--- config.mk ---
export PLATFORM = asap7
export DESIGN_NAME = multi_channel_arbiter_flat
export DESIGN_NICKNAME = d
export VERILOG_FILES = /design/src/rtl/multi_channel_arbiter_if.sv /design/src/rtl/multi_channel_arbiter.sv /design/src/flat_wrapper.sv
export SDC_FILE = /design/constraint.sdc
export NUM_CORES = 1
export LEC_CHECK = 0
export BUFFER_PORTS_ARGS = -buffer_cell BUFx2_ASAP7_75t_R
export CORE_MARGIN = 2
export CORE_UTILIZATION = 30
export CORNER = TC
export CTS_BUF_LIST = BUFx8_ASAP7_75t_R
export CTS_CLUSTER_DIAMETER = 50
export DETAILED_ROUTE_END_ITERATION = 8
export PLACE_DENSITY_LB_ADDON = 0.12
export SLEW_MARGIN = 40
export SYNTH_ARGS = -nofsm -noshare
export SYNTH_HDL_FRONTEND = slang
export SYNTH_SLANG_ARGS = --single-unit
--- constraint.sdc ---
# times in ps, capacitances in fF
create_clock -name clk -period 298 [get_ports clk]
set_input_delay 44.7 -clock clk [delete_from_list [all_inputs] [get_ports clk]]
set_output_delay 44.7 -clock clk [all_outputs]
set_load 3 [all_outputs]
--- src/rtl/multi_channel_arbiter_if.sv ---
// Request/response bundle between the pipeline end stages, the arbiter and shared_resource.
// master = requesting side (pipelines + shared_resource ready); slave = the arbiter.
interface multi_channel_arbiter_if #(
  parameter int NUM_CH = 4,
  parameter int ADDR_W = 8,
  parameter int ID_W   = 4
);
  localparam int CH_W = $clog2(NUM_CH);

  logic [NUM_CH*ADDR_W-1:0] in_address;
  logic [NUM_CH*ID_W-1:0]   in_id;
  logic [NUM_CH-1:0]        in_valid;
  logic [NUM_CH-1:0]        out_stall;
  logic                     in_ready;
  logic [ADDR_W-1:0]        out_address;
  logic [ID_W-1:0]          out_id;
  logic [CH_W-1:0]          out_choice;
  logic                     out_valid;

  modport master (
    output in_address, in_id, in_valid, in_ready,
    input  out_stall, out_address, out_id, out_choice, out_valid
  );

  modport slave (
    input  in_address, in_id, in_valid, in_ready,
    output out_stall, out_address, out_id, out_choice, out_valid
  );
endinterface

--- src/rtl/multi_channel_arbiter.sv ---
// NUM_CH-way round-robin arbiter feeding a one-entry output register onto shared_resource.
// Optional per-channel saturating grant counters under MULTI_CHANNEL_ARBITER_STATS_EN.
module multi_channel_arbiter #(
  parameter int NUM_CH = 4,
  parameter int ADDR_W = 8,
  parameter int ID_W   = 4
) (
  input  logic                     clk,
  input  logic                     reset,
  multi_channel_arbiter_if.slave   bus
`ifdef MULTI_CHANNEL_ARBITER_STATS_EN
  ,
  input  logic                     clear_stats,
  output logic [NUM_CH*16-1:0]     out_grant_count
`endif
);
  localparam int CH_W = $clog2(NUM_CH);

  logic              r_valid;
  logic [ADDR_W-1:0] r_addr;
  logic [ID_W-1:0]   r_id;
  logic [CH_W-1:0]   r_choice;
  logic [CH_W-1:0]   r_rr_ptr;

  logic              w_any;
  logic              w_fire;
  logic              w_can_load;
  logic [CH_W-1:0]   w_g;
  logic [CH_W:0]     w_idx;
  logic [CH_W-1:0]   w_ptr_nxt;
  logic [NUM_CH-1:0] w_stall;

  // Rotating priority search starting at r_rr_ptr; extra index bit absorbs the wrap.
  always_comb begin
    w_any = 1'b0;
    w_g   = '0;
    w_idx = '0;
    for (int k = 0; k < NUM_CH; k++) begin
      w_idx = {1'b0, r_rr_ptr} + (CH_W+1)'(k);
      if (w_idx >= (CH_W+1)'(NUM_CH))
        w_idx = w_idx - (CH_W+1)'(NUM_CH);
      if (!w_any && bus.in_valid[w_idx[CH_W-1:0]]) begin
        w_any = 1'b1;
        w_g   = w_idx[CH_W-1:0];
      end
    end
  end

  assign w_can_load = !r_valid || bus.in_ready;
  assign w_fire     = w_can_load && w_any && reset;
  assign w_ptr_nxt  = (w_g == CH_W'(NUM_CH-1)) ? '0 : w_g + CH_W'(1);

  always_comb begin
    w_stall = bus.in_valid;
    for (int c = 0; c < NUM_CH; c++)
      if (w_fire && w_g == CH_W'(c)) w_stall[c] = 1'b0;
  end

  always_ff @(posedge clk or negedge reset) begin
    if (!reset) begin
      r_valid  <= 1'b0;
      r_addr   <= '0;
      r_id     <= '0;
      r_choice <= '0;
      r_rr_ptr <= '0;
    end else if (w_fire) begin
      r_valid  <= 1'b1;
      r_addr   <= bus.in_address[w_g*ADDR_W +: ADDR_W];
      r_id     <= bus.in_id[w_g*ID_W +: ID_W];
      r_choice <= w_g;
      r_rr_ptr <= w_ptr_nxt;
    end else if (r_valid && bus.in_ready) begin
      r_valid  <= 1'b0;
    end
  end

  assign bus.out_stall   = w_stall;
  assign bus.out_valid   = r_valid;
  assign bus.out_address = r_addr;
  assign bus.out_id      = r_id;
  assign bus.out_choice  = r_choice;

`ifdef MULTI_CHANNEL_ARBITER_STATS_EN
  logic [NUM_CH-1:0][15:0] r_cnt;

  // Clear takes priority over a coincident grant.
  always_ff @(posedge clk or negedge reset) begin
    if (!reset) begin
      r_cnt <= '0;
    end else if (clear_stats) begin
      r_cnt <= '0;
    end else begin
      for (int c = 0; c < NUM_CH; c++)
        if (w_fire && w_g == CH_W'(c) && r_cnt[c] != 16'hFFFF)
          r_cnt[c] <= r_cnt[c] + 16'd1;
    end
  end

  assign out_grant_count = r_cnt;
`endif
endmodule

--- src/flat_wrapper.sv ---
// flat-port wrapper written by rule: the top's interface ports become plain ports
module multi_channel_arbiter_flat 
#(
  parameter int NUM_CH = 4,
  parameter int ADDR_W = 8,
  parameter int ID_W   = 4
)
  (clk, reset, bus_in_address, bus_in_id, bus_in_valid, bus_in_ready, bus_out_stall, bus_out_address, bus_out_id, bus_out_choice, bus_out_valid);
  multi_channel_arbiter_if #(.NUM_CH(NUM_CH), .ADDR_W(ADDR_W), .ID_W(ID_W)) bus_i ();
  input  logic clk;
  input  logic reset;
  input wire logic [$bits(bus_i.in_address)-1:0] bus_in_address;
  input wire logic [$bits(bus_i.in_id)-1:0] bus_in_id;
  input wire logic [$bits(bus_i.in_valid)-1:0] bus_in_valid;
  input wire logic [$bits(bus_i.in_ready)-1:0] bus_in_ready;
  output wire logic [$bits(bus_i.out_stall)-1:0] bus_out_stall;
  output wire logic [$bits(bus_i.out_address)-1:0] bus_out_address;
  output wire logic [$bits(bus_i.out_id)-1:0] bus_out_id;
  output wire logic [$bits(bus_i.out_choice)-1:0] bus_out_choice;
  output wire logic [$bits(bus_i.out_valid)-1:0] bus_out_valid;
  assign bus_i.in_address = bus_in_address;
  assign bus_i.in_id = bus_in_id;
  assign bus_i.in_valid = bus_in_valid;
  assign bus_i.in_ready = bus_in_ready;
  assign bus_out_stall = bus_i.out_stall;
  assign bus_out_address = bus_i.out_address;
  assign bus_out_id = bus_i.out_id;
  assign bus_out_choice = bus_i.out_choice;
  assign bus_out_valid = bus_i.out_valid;
  multi_channel_arbiter #(.NUM_CH(NUM_CH), .ADDR_W(ADDR_W), .ID_W(ID_W)) u_core (.clk(clk), .reset(reset), .bus(bus_i));
endmodule
==> flow_summary.toml, run 1 <==
[cells_and_area]
diodes = 0
seq_area_sq_um = 6.44
fillers = 377
drive_gt1_share_pct = 50.8
final_nets = 320
syn_to_final_growth_pct = 49.4
multi_input_area_sq_um = 10.7
stdcell_count = 322

[global_routing]
grt_pass1_vias = 1819
grt_pass1_wl_um = 930
grt_max_degree = 27
grt_util_all_layers_pct = 5.00
grt-ovfl-total = 0

[drt]
vias = 1873
post-route-drc-count = 0
top_layer_used = "M5"
vias_per_cell = 5.82
firstDrtPassIters = 2
ant_nets = 0
wl_per_cell_um = 1.93
route.m4.wl_um = 52
wl_m3_um = 265
wl_m2_um = 233
routed_wl_um = 620
drt_iter0_drc = 40

[clock_tree]
clock-sinks = 17
numCtsBuffers = 3
clk_path_buf_depth = 2
cts.reportedPaths.clkPinSlew_ps = 15
cts_root_buf = "BUFx8"
htreeDepth = 1
cts_tree = "done"
clock_latency_ps = 44

[sta]
finalMaxSlewViolations = 0
relSlewSlack_pct = 82.4
rsz0062_at_grt = "yes"
fin_crit_sh_pct = 106
tightest_slew_ps = 56.2
finalCriticalPeriod_ps = 315
final.setup.worst_slack_ps = -17.3
finalHoldViolations = 0
fin_tns_setup_ps = -81.6
fmax_mhz = 3170
setup_violations = 16
skew_ps = 1.55

[synth]
synth_seq_cells = 17
yosysSeqAreaShare_pct = 33.1
syn_avg_cell_area_sq_um = 0.119
yosysWarnings = 1
syn_area_sq_um = 19.5
ys_types = 21
netlist_instances = 164

[floorplan]
die_h_um = 12.1
dieArea_sq_um = 145
ios = 74
rows = 29
core_area_sq_um = 62.6
die_x_um = 12.1
start_util_pct = 31.2

[setup_path]
reg2reg_slack_ps = -4
endpoint_kind = "output pin"
arrival_ps = 271
worst_setup_path_start_kind = "flip-flop"
required_ps = 253
rr_endpoint = "u_core.bus.out_id[1]$_DFFE_PN0P_"
path_class = "reg -> out"
cp_max_fo = 4
r2r_start = "u_core.r_rr_ptr[1]$_DFFE_PN0P_"
reg2regPathDepth = 8

[pwr]
p_leak_nw = 22.3
vdd.ir_drop.worst_uv = 3810
p_per_area_nw_per_um2 = 15900
clkPwrFrac_pct = 12.6
pwr-share-seq_pct = 27.8
netSwitchingFraction_pct = 36.8
power_switching_mw = 0.170
p_int_mw = 0.292
power_frac_comb_pct = 59.6

[place]
port-buffer-count = 73
place_inst = 310
gp_congestion = 0.534
hpwl_um = 483

[run_status]
run_status = "finished with violations"
violations = "negative setup slack"

[run]
cap_viol_max_count = 0

[worst_hold_path]
min_path_type = "in -> async"
[how the worst max path moves through the flow]
stage                                        start                                    end  slack [ps]
floorplan           u_core.r_rr_ptr[1]$_DFFE_PN0P_                       bus_out_stall[1]           2
global placement    u_core.r_rr_ptr[1]$_DFFE_PN0P_       u_core.bus.out_id[1]$_DFFE_PN0P_          13
detailed placement  u_core.r_rr_ptr[1]$_DFFE_PN0P_  u_core.bus.out_address[3]$_DFFE_PN0P_          10
CTS                 u_core.r_rr_ptr[1]$_DFFE_PN0P_                       bus_out_stall[0]         -17
global route        u_core.r_rr_ptr[1]$_DFFE_PN0P_                       bus_out_stall[0]         -24
finish              u_core.r_rr_ptr[1]$_DFFE_PN0P_                       bus_out_stall[0]         -17
[cells in the mapped netlist]
cell,instances,area share (%)
BUFx3,3,1.3
BUFx6f,3,2.2
XNOR2x2,1,0.82
BUFx2,5,1.9
AND3x1,1,0.45
OAI21x1,3,1.8
INVx1,21,4.7
DFFASRHQNx1,17,33
BUFx12f,1,1.3
OA21x2,8,4.2
OA22x2,1,0.75
OR4x1,1,0.52
AND2x2,14,6.3
AO21x1,28,13
AO221x1,1,0.75
OR3x1,24,11
INVx2,1,0.30
AOI221x1,1,1.0
TIEHIx1,1,0.22
NAND2x1,16,7.2
OA211x2,13,7.8
[power by group through the flow]
| stage | clock [mW] | combinational, mW | sequential [mW] |
|---|---|---|---|
| after floorplan | 0 | 0.188 | 0.128 |
| after global placement | 0 | 0.244 | 0.130 |
| after detailed placement | 0 | 0.243 | 0.130 |
| after CTS | 0.0597 | 0.264 | 0.129 |
| after global routing | 0.0615 | 0.289 | 0.131 |
| final | 0.0583 | 0.275 | 0.129 |
[worst max-delay path, stage by stage (launching register included)]
cell and delay (ps):
DFFASRHQNx1 71, AND2x2 30, AO21x1 25, AO221x1 37
NAND2x1 18, OA21x2 26, BUFx6f 17
[metrics by stage]
step                hold WS [ps]  cell area [sq um]  total power, mW  setup WS (ps)  util, %
global placement            57.1               27.1            0.374           12.8     43.3
global route                24.5               29.1            0.482          -23.9     46.6
CTS                         23.5               28.6            0.453          -16.7     45.7
finish                      21.7               29.1            0.462          -17.3     46.6
detailed placement          57.5               27.1            0.374           9.74     43.3
floorplan                   23.5               20.2            0.316           1.52        -
[what timing repair did]
item	in CTS	in global routing
resized for setup	14	4
setup buffers	5	1
gates cloned	0	2
setup endpoints to repair	4	16
hold buffers	0	0
pin swaps	10	15
[metal layers]
layer  GRT usage [%]  vias to the layer above
M7                 0                        -
M6                 0                        0
M5              3.41                        0
M4              2.51                       48
M3              8.98                      118
M2              9.79                      968
M1                 -                      739
[layout make-up]
type | count | share of cell area (%)
tie cells | 17 | 2.55
clock buffers | 3 | 1.80
clock inverters | 1 | 0.150
inverters | 22 | 3.40
flip-flops and latches | 17 | 22.1
repair buffers | 92 | 27.4
well taps | 58 | 5.81
multi-input cells | 112 | 36.7
[cell usage in the layout, fill, tap and decap left out, drive strengths merged]
cell	count
OA21	8
AO21	28
TIEHI	17
NAND2	16
OR4	1
OA22	1
AND2	14
XNOR2	1
AND3	1
BUF	95
DFFASRHQN	17
OA211	13
AOI221	1
OAI21	3
INV	23
OR3	24
AO221	1
[registers in the layout, indices dropped and copies added, names as in the netlist]
| name | cells |
|---|---|
| u_core.bus.out_address | 8 |
| u_core.bus.out_id | 4 |
| u_core.bus.out_choice | 2 |
| u_core.r_rr_ptr | 2 |
| u_core.bus.out_valid | 1 |
[cell families after synthesis]
| group | share of synthesized area, % |
|---|---|
| xor gates and xnor gates | 0.823 |
| DFF | 33.1 |
| buffers and inverters | 11.8 |
| AOI/OAI and AO/OA | 28.9 |
| other | 0.224 |
| and+or+nand+nor | 25.2 |
(Power assumes the default switching activity.)
==> run 2: changes to the inputs <==
Settings changed: CTS_BUF_LIST BUFx8_ASAP7_75t_R to BUFx2_ASAP7_75t_R.
==> run 2 against run 1 <==
  * The run still ends with negative setup slack unresolved
  * Flip-flop and latch count unchanged
  * Largest cell class unchanged
  * Combinational power is 3% higher
  * Cell area is essentially flat
==> flow_summary.toml, run 2 (same netlist as run 1, synthesis figures left out) <==
[sta]
finalHoldViolations = 0
fin_tns_setup_ps = -137
rsz0062_at_grt = "yes"
fin_crit_sh_pct = 108
setup_violations = 17
final.setup.worst_slack_ps = -22.9
fmax_mhz = 3120
finalMaxSlewViolations = 0
skew_ps = 3.51
tightest_slew_ps = 55.8
finalCriticalPeriod_ps = 321
relSlewSlack_pct = 82.6

[pwr]
p_int_mw = 0.274
pwr-share-seq_pct = 28.7
p_per_area_nw_per_um2 = 15300
clkPwrFrac_pct = 8.0
p_leak_nw = 22.2
vdd.ir_drop.worst_uv = 2840
power_switching_mw = 0.171
design_power_total_mw = 0.445
power_frac_comb_pct = 63.3
netSwitchingFraction_pct = 38.4

[drt]
drt_iter0_drc = 61
post-route-drc-count = 0
vias = 1876
ant_nets = 0
firstDrtPassIters = 2
vias_per_cell = 5.79
routed_wl_um = 629
wl_per_cell_um = 1.94

[floorplan]
ios = 74
die_h_um = 12.1
die_x_um = 12.1
rows = 29
dieArea_sq_um = 145
core_area_sq_um = 62.6
start_util_pct = 31.2

[cells_and_area]
final_cell_area_sq_um = 29.1
drive_gt1_share_pct = 51.5
final_nets = 322
fillers = 384
diodes = 0
layout_commonest_cell = "BUFx2"
largest_reg_flops = 8
final_cell_mix = "BUFx2, AO21x1, OR3x1"
syn_to_final_growth_pct = 49.3

[setup_path]
endpoint_kind = "output pin"
required_ps = 253
worst_setup_path_start_kind = "flip-flop"
arrival_ps = 276
path_class = "reg -> out"
cp_max_fo = 4

[global_routing]
grt_max_degree = 27
grt_util_all_layers_pct = 5.00
grt-ovfl-total = 0
grt_pass1_wl_um = 929
grt_pass1_vias = 1795

[place]
hpwl_um = 483
gp_congestion = 0.534
port-buffer-count = 73
pre_cts_slack_ps = 9.74
place_area_sq_um = 27.1

[clock_tree]
clock-sinks = 17
cts_tree = "done"
cts_root_buf = "BUFx2"
clock_latency_ps = 45
clk_path_buf_depth = 2
htreeDepth = 1
cts.reportedPaths.clkPinSlew_ps = 31
numCtsBuffers = 3

[run]
cap_viol_max_count = 0

[run_status]
violations = "negative setup slack"
run_status = "finished with violations"

[worst_hold_path]
min_path_type = "in -> async"
run 2: cell count changes in the layout (fill, tap and decap cells not counted), sizes merged:
cell | before | now
INV | 23 | 22
BUF | 95 | 98
run 2: repair_timing:
action                     4_1_cts  5_1_grt
pin swaps                        6       20
resized for setup               10       11
hold buffers                     0        0
setup buffers                    5        2
setup endpoints to repair        4       16
gates cloned                     0        3
run 2: final timing paths:
kind | from | endpoint | slack (ps) | cells past startpoint
setup reg to reg | u_core.r_rr_ptr[1]$_DFFE_PN0P_ | u_core.bus.out_id[1]$_DFFE_PN0P_ | -7 | 8
max in group asynchronous | reset | u_core.r_rr_ptr[0]$_DFFE_PN0P_ | 262 | 2
hold reg to reg | u_core.bus.out_choice[0]$_DFFE_PN0P_ | u_core.bus.out_choice[0]$_DFFE_PN0P_ | 56 | 1
setup / recovery | u_core.r_rr_ptr[1]$_DFFE_PN0P_ | bus_out_stall[0] | -23 | 6
min in group clk | bus_in_ready | u_core.bus.out_valid$_DFFE_PN0P_ | 23 | 3
hold / removal | reset | u_core.bus.out_id[3]$_DFFE_PN0P_ | 15 | 2
run 2: per-layer routing:
layer / up-vias / wire (um) / GRT usage [%]
M4: 48 / 56 / 2.51
M3: 127 / 266 / 8.89
M2: 958 / 238 / 9.89
M7: - / 0 / 0
M1: 743 / - / -
M6: 0 / 0 / 0
M5: 0 / 68 / 3.41
run 2: per-stage QoR:
| stage | instances | hold WS (ps) | util, % |
|---|---|---|---|
| after floorplan | 180 | 23.5 | - |
| after global placement | 310 | 57.1 | 43.3 |
| after detailed placement | 310 | 57.5 | 43.3 |
| after CTS | 319 | 15.4 | 44.9 |
| after global routing | 324 | 16.0 | 46.5 |
| final | 324 | 15.0 | 46.5 |
run 2: area by class of cell:
class / count / area (sq um) / area share, %
flip-flops and latches: 17 / 6.44 / 22.1
multi-input cells: 112 / 10.7 / 36.8
repair buffers: 94 / 8.24 / 28.3
well taps: 58 / 1.69 / 5.81
tie cells: 17 / 0.744 / 2.56
inverters: 22 / 0.991 / 3.41
clock buffers: 4 / 0.292 / 1.00
run 2: power groups by stage:
stage                     Combinational [mW]  Clock, mW  Sequential (mW)
after floorplan                        0.188          0            0.128
after global placement                 0.244          0            0.130
after global routing                   0.296     0.0388            0.130
after detailed placement               0.243          0            0.130
after CTS                              0.258     0.0375            0.128
final                                  0.282     0.0357            0.128
run 2: critical path, stage by stage, from the launching register on:
cell and delay, ps:
DFFASRHQNx1 76, AND2x2 30, AO21x1 25, AO221x1 37, NAND2x1 17, OA21x2 26
BUFx6f 17
==> run 3: changes to the inputs <==
Settings changed: REMOVE_ABC_BUFFERS from default to 1, SLEW_MARGIN 40 to 25.
==> run 3 against run 2 <==
  * The flow still finishes with violations (negative setup slack)
  * Cell count is 0.62% lower
  * Clock-buffer cell count is 1 lower
  * Sequential share of layout area rose by 0.62 points
  * Power down 5.3%
  * Cell area shrank 2.7%
  * Core utilization fell by 1.3 points
  * Clock skew shrank 2.7 ps
  * Largest power group unchanged
  * Highest routed layer unchanged
==> flow_summary.toml, run 3 (same netlist as run 1, synthesis figures left out) <==
[setup_path]
required_ps = 253
path_class = "reg -> out"
max_stage_delay_ps = 76
cpMaxStageDelayCell = "DFFASRHQNx1"
worst_setup_path_start_kind = "flip-flop"
crit_buf_inv = 1
cp_top_family = "compound AO/OA/AOI/OAI gates"
endpoint_kind = "output pin"
arrival_ps = 272
cp_max_fo = 5
path_cells = "AND2x2 -> AO21x1 -> AO221x1 -> NAND2x1 -> OA21x2 -> BUFx6f"

[run]
cap_viol_max_count = 0

[floorplan]
die_h_um = 12.1
dieArea_sq_um = 145
ios = 74
start_util_pct = 31.2
rows = 29
die_x_um = 12.1
core_area_sq_um = 62.6

[sta]
finalMaxSlewViolations = 0
tightest_slew_ps = 62.3
final.setup.worst_slack_ps = -18.8
fin_crit_sh_pct = 106
relSlewSlack_pct = 80.5
hold_slack_ps = 9.46
setup_violations = 14
skew_ps = 0.859
rsz0062_at_grt = "yes"
finalHoldViolations = 0
finalCriticalPeriod_ps = 317
fmax_mhz = 3160

[clock_tree]
numCtsBuffers = 3
htreeDepth = 1
cts_root_buf = "BUFx2"
clock_latency_ps = 45
clock-sinks = 17
cts.reportedPaths.clkPinSlew_ps = 36
cts_tree = "done"
clk_path_buf_depth = 2

[drt]
drt_iter0_drc = 17
vias = 1789
route.m4.wl_um = 77
post-route-drc-count = 0
ant_nets = 0
routed_wl_um = 586
vias_per_cell = 5.56
wl_per_cell_um = 1.82
wl_m3_um = 253
wl_m2_um = 210
firstDrtPassIters = 3

[run_status]
violations = "negative setup slack"
run_status = "finished with violations"

[cells_and_area]
syn_to_final_growth_pct = 45.3
final_nets = 320
drive_gt1_share_pct = 50.8
layout_commonest_cell = "BUFx2"
stdcell_count = 322
final_cell_mix = "BUFx2, AO21x1, OR3x1"
diodes = 0
fillers = 381
largest_reg_flops = 8

[pwr]
p_per_area_nw_per_um2 = 14900
p_leak_nw = 20.9
vdd.ir_drop.worst_uv = 2630

[global_routing]
grt_pass1_vias = 1706
grt_max_degree = 27
grt_util_all_layers_pct = 4.72
grt_pass1_wl_um = 883
grt-ovfl-total = 0

[place]
port-buffer-count = 73
gp_congestion = 0.536
hpwl_um = 465
place_inst = 310

[worst_hold_path]
min_path_type = "in -> async"
[run 3: per-stage QoR]
| step | util (%) | area, sq um | worst slack, ps | power (mW) | setup TNS, ps |
|---|---|---|---|---|---|
| 2_1_floorplan | - | 18.9 | -51.9 | 0.291 | -398 |
| 3_3_place_gp | 43.2 | 27.0 | 6.14 | 0.371 | 0 |
| 3_5_place_dp | 43.2 | 27.0 | 4.02 | 0.371 | 0 |
| 4_1_cts | 44.7 | 28.0 | -21.2 | 0.419 | -89.4 |
| 5_1_grt | 45.2 | 28.3 | -28.7 | 0.441 | -216 |
| 6_report | 45.2 | 28.3 | -18.8 | 0.422 | -78.1 |
[run 3: worst reg2reg max path: cells and delay by family (launching register included)]
family	cells	stage delay, ps
AOI/OAI and AO/OA	4	117
buffers and inverters	2	48
DFF	1	76
and+or+nand+nor	2	60
[run 3: report_power, final]
part	internal, mW	switching, mW
registers	0.106	0.0216
clock network	0.0113	0.0235
logic	0.138	0.122
[run 3: cell type report]
type | instances | area [sq um] | share of cell area (%)
Tie cell | 17 | 0.744 | 2.63
Clock inverter | 1 | 0.0583 | 0.206
Sequential cell | 17 | 6.44 | 22.8
Inverter | 22 | 0.977 | 3.45
Tap cell | 58 | 1.69 | 5.97
Clock buffer | 3 | 0.219 | 0.772
Multi-Input combinational cell | 112 | 10.7 | 37.8
Timing Repair Buffer | 92 | 7.48 | 26.4
[run 3: timing repair]
| item | CTS | global route |
|---|---|---|
| gates resized for setup | 10 | 0 |
| setup buffers | 4 | 2 |
| gates cloned | 0 | 2 |
| endpoints found under the setup margin | 4 | 16 |
| hold buffers | 0 | 0 |
| pin swaps | 11 | 4 |
[run 3: path summary, 6_finish.rpt]
kind / from / endpoint / slack, ps / cells past startpoint
max in group asynchronous: reset / u_core.bus.out_id[1]$_DFFE_PN0P_ / 264 / 2
max: u_core.r_rr_ptr[1]$_DFFE_PN0P_ / bus_out_stall[0] / -19 / 6
max reg2reg: u_core.r_rr_ptr[1]$_DFFE_PN0P_ / u_core.bus.out_address[3]$_DFFE_PN0P_ / -2 / 8
min reg2reg: u_core.bus.out_choice[0]$_DFFE_PN0P_ / u_core.bus.out_choice[0]$_DFFE_PN0P_ / 55 / 1
min: reset / u_core.bus.out_address[1]$_DFFE_PN0P_ / 9 / 2
min in group clk: bus_in_ready / u_core.bus.out_valid$_DFFE_PN0P_ / 25 / 3
[run 3: layer usage]
metal | GRT usage [%] | part of all wire (%)
M7 | 0 | 0
M6 | 0 | 0
M5 | 2.36 | 7.7
M4 | 3.56 | 13
M3 | 8.65 | 43
M2 | 8.73 | 36
